`src/rtl/reset_sequencer.sv`:
```
// Staged reset controller: asynchronous assertion of every channel, clk-synchronised
// deassertion, a minimum hold time, then one channel released every STAGE_GAP cycles.
// A software request re-runs the hold/release sequence without touching the synchroniser.
//
//   state   | meaning
//   --------+------------------------------------------------------------
//   SYNC    | waiting for the deassertion synchroniser to fill with ones
//   HOLD    | all channels asserted, hold timer counting down
//   RELEASE | channels being released one per STAGE_GAP cycles
//   DONE    | every channel released, idle until sw_rst_req or rst_n
module reset_sequencer #(
   parameter int                  NUM_CH           = 3,
   parameter int                  SYNC_STAGES      = 2,
   parameter int                  HOLD_CYCLES      = 4,
   parameter int                  STAGE_GAP        = 3,
   parameter logic [NUM_CH-1:0]   ACTIVE_HIGH_MASK = 3'b010,
   parameter int                  CNT_WIDTH        = 24
) (
   input  logic                 clk,
   input  logic                 rst_n,
   input  logic                 sw_rst_req,
   output logic [NUM_CH-1:0]    rst_out,
   output logic                 done,
   output logic [CNT_WIDTH-1:0] seq_count
);

   localparam int IDX_W   = (NUM_CH > 1) ? $clog2(NUM_CH) : 1;
   localparam int TMR_MAX = (HOLD_CYCLES > STAGE_GAP) ? HOLD_CYCLES : STAGE_GAP;
   localparam int TMR_W   = $clog2(TMR_MAX + 1);

   // Timer reload values: the terminal-count edge is counted as one of the cycles.
   localparam logic [TMR_W-1:0] HOLD_LOAD = TMR_W'(HOLD_CYCLES - 1);
   localparam logic [TMR_W-1:0] GAP_LOAD  = TMR_W'(STAGE_GAP - 1);
   localparam logic [IDX_W-1:0] LAST_GAP_IDX = IDX_W'(NUM_CH - 2);

   typedef enum logic [1:0] {
      S_SYNC    = 2'd0,
      S_HOLD    = 2'd1,
      S_RELEASE = 2'd2,
      S_DONE    = 2'd3
   } state_t;

   state_t                  state_q, state_d;
   logic [SYNC_STAGES-1:0]  sync_q;
   logic [TMR_W-1:0]        tmr_q, tmr_d;
   logic [IDX_W-1:0]        idx_q, idx_d, idx_nx;
   logic [NUM_CH-1:0]       rel_q, rel_d;
   logic                    done_d;
   logic                    cnt_inc;
   logic                    sync_go;
   logic                    tmr_tc;

   // Go to HOLD on the edge where the last synchroniser stage becomes 1, so that
   // the first released channel lands exactly SYNC_STAGES + HOLD_CYCLES edges in.
   assign sync_go = sync_q[SYNC_STAGES-2] & ~sync_q[SYNC_STAGES-1];
   assign tmr_tc  = (tmr_q == '0);
   assign idx_nx  = idx_q + 1'b1;

   // Deassertion synchroniser: cleared asynchronously, fills with ones while rst_n is high.
   always_ff @(posedge clk or negedge rst_n) begin
      if (!rst_n) begin
         sync_q <= '0;
      end else begin
         sync_q <= {sync_q[SYNC_STAGES-2:0], 1'b1};
      end
   end

   // State, timer, channel index and registered outputs.
   always_ff @(posedge clk or negedge rst_n) begin
      if (!rst_n) begin
         state_q   <= S_SYNC;
         tmr_q     <= '0;
         idx_q     <= '0;
         rel_q     <= '0;
         rst_out   <= ACTIVE_HIGH_MASK;
         done      <= 1'b0;
         seq_count <= '0;
      end else begin
         state_q <= state_d;
         tmr_q   <= tmr_d;
         idx_q   <= idx_d;
         rel_q   <= rel_d;
         rst_out <= ACTIVE_HIGH_MASK ^ rel_d;
         done    <= done_d;
         if (cnt_inc) begin
            seq_count <= seq_count + 1'b1;
         end
      end
   end

   // Next-state decode.
   always_comb begin
      state_d = state_q;
      case (state_q)
         S_SYNC: begin
            if (sync_go) state_d = S_HOLD;
         end
         S_HOLD: begin
            if (sw_rst_req)  state_d = S_HOLD;
            else if (tmr_tc) state_d = (NUM_CH == 1) ? S_DONE : S_RELEASE;
         end
         S_RELEASE: begin
            if (sw_rst_req)                             state_d = S_HOLD;
            else if (tmr_tc && (idx_q == LAST_GAP_IDX)) state_d = S_DONE;
         end
         S_DONE: begin
            if (sw_rst_req) state_d = S_HOLD;
         end
         default: state_d = S_SYNC;
      endcase
   end

   // Next values of timer, index, release mask, done and the completion strobe.
   always_comb begin
      tmr_d   = tmr_q;
      idx_d   = idx_q;
      rel_d   = rel_q;
      done_d  = done;
      cnt_inc = 1'b0;
      case (state_q)
         S_SYNC: begin
            if (sync_go) begin
               tmr_d  = HOLD_LOAD;
               rel_d  = '0;
               done_d = 1'b0;
            end
         end
         S_HOLD: begin
            if (sw_rst_req) begin
               tmr_d = HOLD_LOAD;
               rel_d = '0;
            end else if (tmr_tc) begin
               rel_d[0] = 1'b1;
               idx_d    = '0;
               tmr_d    = GAP_LOAD;
               if (NUM_CH == 1) begin
                  done_d  = 1'b1;
                  cnt_inc = 1'b1;
               end
            end else begin
               tmr_d = tmr_q - 1'b1;
            end
         end
         S_RELEASE: begin
            if (sw_rst_req) begin
               tmr_d  = HOLD_LOAD;
               rel_d  = '0;
               done_d = 1'b0;
            end else if (tmr_tc) begin
               idx_d = idx_nx;
               tmr_d = GAP_LOAD;
               for (int k = 0; k < NUM_CH; k++) begin
                  if (IDX_W'(k) == idx_nx) rel_d[k] = 1'b1;
               end
               if (idx_q == LAST_GAP_IDX) begin
                  done_d  = 1'b1;
                  cnt_inc = 1'b1;
               end
            end else begin
               tmr_d = tmr_q - 1'b1;
            end
         end
         S_DONE: begin
            if (sw_rst_req) begin
               tmr_d  = HOLD_LOAD;
               rel_d  = '0;
               done_d = 1'b0;
            end
         end
         default: begin
            rel_d  = '0;
            done_d = 1'b0;
         end
      endcase
   end

endmodule

```
`config.mk`:
```
export PLATFORM = ihp-sg13g2
export DESIGN_NAME = reset_sequencer
export DESIGN_NICKNAME = d
export VERILOG_FILES = /design/src/rtl/reset_sequencer.sv
export SDC_FILE = /design/constraint.sdc
export NUM_CORES = 1
export LEC_CHECK = 0
export BUFFER_PORTS_ARGS = -buffer_cell sg13g2_buf_2
export CORE_UTILIZATION = 59
export DETAILED_ROUTE_END_ITERATION = 8
export PLACE_DENSITY = 0.95
export SLEW_MARGIN = 20
export SYNTH_ARGS = -nofsm -noshare
export SYNTH_HDL_FRONTEND = slang
export SYNTH_SLANG_ARGS = --single-unit
```
`constraint.sdc`:
```
create_clock -name clk -period 3.5 [get_ports clk]
set_clock_uncertainty 0.1 [all_clocks]
set_input_delay 0.525 -clock clk [delete_from_list [all_inputs] [get_ports clk]]
set_output_delay 0.525 -clock clk [all_outputs]
set_load 0.02 [all_outputs]
```
Word level (Yosys, flattened, before mapping)
Cells that the tools add are included.

word-level totals
  memories kept = 0
  ROM bits = 0
  output and inout bits = 28
  latch bits = 0
  bits of input ports = 3
  bits in registers = 40
  bits in writable memories = 0

operators by class
  shift-type cells = 0
  $lt $le $gt $ge = 0
  reductions and logical operators = 11
  $add $sub $neg = 3
  multiply operators = 0
  bitwise logic cells = 3
  equality and inequality tests = 16
  multiplexer cells = 38
  divide/modulo/power cells = 0

operators with widths
  operator                                                                count
  24-bit by 1-bit adder with 24-bit output (second input constant)        1
  3-bit two-way mux                                                       8
  2-bit two-way mux                                                       11
  1-bit two-way mux                                                       14
  2-bit inequality test (second input constant)                           6
  3-bit inequality test (second input constant)                           4
  3-bit case mux with 4 select lines                                      1
  5-bit AND reduction                                                     2
  3-bit case mux with 3 select lines                                      1
  2-bit case mux with 4 select lines                                      1
  2-bit by 1-bit equality test with 1-bit output (second input constant)  2
  2-bit equality test (second input constant)                             2
  2-bit zero test                                                         2
  2-bit case mux with 2 select lines                                      1
  4-bit AND reduction                                                     1
  3-bit zero test                                                         1
  1-bit case mux with 3 select lines                                      1
  3-bit nonzero test                                                      1
  3-bit by 1-bit subtractor with 3-bit output (second input constant)     1
  2-bit by 1-bit adder with 2-bit output (second input constant)          1
  1-bit by 2-bit equality test with 1-bit output (first input constant)   1
  2-bit equality test (first input constant)                              1
  1-bit NOT                                                               2
  2-bit AND reduction                                                     1
  other kinds (4)                                                         4

Logic depth before layout (Yosys ltp)
  depth in word-level cells = 7
  depth in mapped cells = 6
  depth with buffers taken out = 5

Least setup slack after synthesis
No wires, ideal clock.

  path type = input-to-reg
  start = input sw_rst_req
  end = register seq_count[14]
  setup time = 0.125 ns
  path buffers = 0
  arrival = 1.292 ns
  path slack = 1.983 ns
  stages = 5
  cells stage by stage = nor2b_1 -> nand3b_1 -> nor4_2 -> nand4_1 -> xnor2_1

between the ends
  word-level cells in the longest chain between the ends = 2

ends and longest elaborated chain
  element               line  source
  start, declared       21    input logic sw_rst_req,
  1-bit two-way mux     145   if (sw_rst_req) begin
  1-bit two-way mux     120   case (state_q)
  end signal, assigned  86    seq_count <= seq_count + 1'b1;
  end, declared         24    output logic [CNT_WIDTH-1:0] seq_count

No other way between the ends.
A chain may end at the register's enable or synchronous reset.

Worst setup path in the final report
  start = register state_q[1]
  end = register seq_count[23]

between the ends
  word-level cells in the longest chain between the ends = 2

ends and longest elaborated chain
  element                 line  source
  start, declared         43    state_t state_q, state_d;
  start signal, assigned  79    state_q <= state_d;
  2-bit equality test     120
  1-bit two-way mux       120

No other way between the ends.

==> impl_metrics.py <==
metrics = {
    "cells_and_area": {
        "final_nets": 210,
        "diodes": 0,
        "area_delta_synth_final_pct": 14.5,
        "multiInputGateArea_sq_um": 1140,
        "final_common_cell": "dfrbpq_1",
        "final-seq-area_sq_um": 1860,
        "fillCellCount": 211,
        "final_cell_mix": "dfrbpq_1 (38), buf_2 (30), xnor2_1 (19), inv_1 (13), nand2_1 (12)",
        "drive_gt1_share_pct": 20.3,
        "instances_no_fill": 207,
        "design_area_sq_um": 3550,
    },
    "drt": {
        "drcViolationCount": 0,
        "metal4_length_microns": 44,
        "drtAntennaViolNets": 0,
        "wirelength_microns": 4660,
        "routed-via-count": 1232,
        "wl_per_cell_microns": 22.5,
        "top_layer": "Metal4",
        "drt-initial-drc-count": 87,
        "wl_metal2_microns": 2620,
        "metal3_wirelength_microns": 1990,
        "routed_via_density": 5.95,
        "dr.pass1.iters": 4,
    },
    "clocking": {
        "cts_hold_buf": 0,
        "cts_resized": 0,
        "numCtsBuffers": 9,
        "clockRootBuffer": "buf_4",
        "cts_max_path_buffers": 2,
        "postCtsSetupBuffers": 0,
        "ctsHtreeMaxLevel": 3,
        "clock_latency_ns": 0.22,
        "cts_tree": "done",
        "cts.clk_slew.worst_paths_ns": 0.04,
        "cts.sinks": 38,
    },
    "global_routing": {
        "grt_pass1_wl_microns": 7380,
        "grt_antenna_before_repair": 0,
        "grtUsageTotal_pct": 5.90,
        "grt_max_degree": 9,
        "grt_overflow_total": 0,
        "grt_pass1_vias": 1257,
    },
    "place": {
        "dp_hpwl_microns": 3580,
        "dpl_cell_area_sq_um": 3400,
        "globalplace.congestion": 0.495,
        "port_buffers": 30,
        "place_inst": 196,
    },
    "sta": {
        "fin_crit_sh_pct": 44.3,
        "drv_fanout": 0,
        "slew_headroom_pct": 87.4,
        "finalSetupViolations": 0,
        "fmax_ghz": 0.645,
        "tns_ns": 0,
        "worst_pin_slew_ns": 0.316,
        "min_period_ns": 1.55,
        "finalHoldViolCount": 0,
        "rsz0062_at_grt": "no",
        "slew_viol_final": 0,
    },
    "power_and_ir_drop": {
        "internal-power_mw": 0.717,
        "cellPowerDensity_nw_per_um2": 241,
        "finalPower_mw": 0.855,
        "p_sw_mw": 0.138,
        "clockPowerShare_pct": 21.9,
        "max-vdd-ir-drop_mv": 1.76,
        "seqPwrFrac_pct": 71.7,
        "p_sw_share_pct": 16.1,
        "combinationalPowerShare_pct": 6.4,
        "power_leakage_nw": 108,
    },
    "floorplanning": {
        "dieArea_sq_um": 11500,
        "die_h_microns": 107,
        "taps": 0,
        "num_rows": 18,
        "core_sq_um": 4900,
        "fp.dieW_microns": 107,
        "io_pins": 31,
        "start_util_pct": 63.2,
    },
    "logic_synthesis": {
        "synth.distinct_cells": 24,
        "syn_avg_cell_area_sq_um": 19.2,
        "synth_area_sq_um": 3100,
        "synth_top_area_share_pct": 60.1,
        "ys_ff_latch": 38,
        "ys_warn_count": 1,
        "synthCells": 161,
        "yosysSeqAreaShare_pct": 60.1,
        "synth_nets": 164,
        "synth_top_cell_by_area": "dfrbpq_1",
        "synth.area.top_cells": "dfrbpq_1 (60%), xnor2_1 (8.9%), nand2_1 (2.8%), nand4_1 (2.8%), nand3_1 (2.6%)",
    },
    "worst_setup_path": {
        "worst-setup-path-type": "flop to flop",
        "worstSetupStartpointType": "flop",
        "required_ns": 3.50,
        "arrival_ns": 1.56,
        "endpoint_kind": "flop",
        "crit_fanout": 6,
    },
    "worst_hold_path": {
        "min_path_type": "flop to flop",
    },
    "job": {
        "maxCapViolCount": 0,
    },
    "outcome": {
        "status": "finished clean",
    },
}
Yosys cell counts:
master	number
dfrbpq_1	38
xnor2_1	19
nand2_1	12
inv_1	11
nand3_1	9
nor2_1	9
a21oi_1	8
nand4_1	8
o21ai_1	7
nor2b_1	6
nand2b_1	5
nor3_1	5
xor2_1	5
a21o_1	3
a22oi_1	3
buf_1	3
and2_1	2
and3_1	2
mux2_1	1
nand2_2	1
nand3b_1	1
nor3_2	1
nor4_2	1
tiehi	1
kinds of logic after synthesis:
logic type | share of synthesized area, %
AND/OR/NAND/NOR | 18.5
XOR/XNOR | 11.3
multiplexers | 0.586
buffers and inverters | 2.64
other | 0.234
AO/OA/AOI/OAI | 6.68
flip-flops | 60.1
registers in the layout, indices dropped and copies added (netlist names):
signal,flops
done,1
seq_count,24
rst_out,1
state_q,2
idx_q,2
sync_q,2
tmr_q,3
rel_q,3
worst paths after layout:
kind / startpoint / endpoint / slack [ns] / cells past startpoint
min in group asynchronous: rst_n / seq_count[5] / 0.44 / 1
max reg2reg: state_q[1] / seq_count[23] / 1.95 / 6
max in group asynchronous: rst_n / seq_count[2] / 2.35 / 3
max: state_q[1] / seq_count[23] / 1.95 / 6
min reg2reg: sync_q[0] / sync_q[1] / 0.11 / 0
min: sync_q[0] / sync_q[1] / 0.11 / 0
stage by stage:
step / setup WS [ns] / hold WS [ns] / utilization [%]
finish: 1.95 / 0.114 / 72.4
global route: 1.82 / 0.122 / 72.4
CTS: 1.96 / 0.119 / 72.4
detailed placement: 1.75 / 0.108 / 69.5
global placement: 1.80 / 0.0998 / 69.5
floorplan: 1.98 / 0.0933 / -
worst max-delay path: stages, from the launching register on:
cell and delay (ns):
dfrbpq_1 0.22, buf_1 0.13, nor2b_1 0.17, nand3b_1 0.19, nor4_2 0.31, nand4_1 0.20
xnor2_1 0.12
power by group through the flow:
stage	Sequential, mW	Combinational, mW	Clock, mW
after global placement	0.617	0.0502	0
after global routing	0.614	0.0607	0.205
after floorplan	0.617	0.0353	0
after CTS	0.613	0.0538	0.192
after detailed placement	0.619	0.0538	0
final	0.613	0.0543	0.187
cell type report:
type,instances,share of cell area (%)
Sequential cell,38,52.5
Multi-Input combinational cell,108,32.3
Timing Repair Buffer,38,9.31
Clock buffer,9,3.68
Inverter,11,1.69
Clock inverter,2,0.307
Tie cell,1,0.205
layer usage:
layer	vias up	track usage, %
Metal5	-	0
Metal1	662	-
Metal4	0	0
Metal2	554	15.8
Metal3	16	8.63
Power figures use the tool's default switching activity.
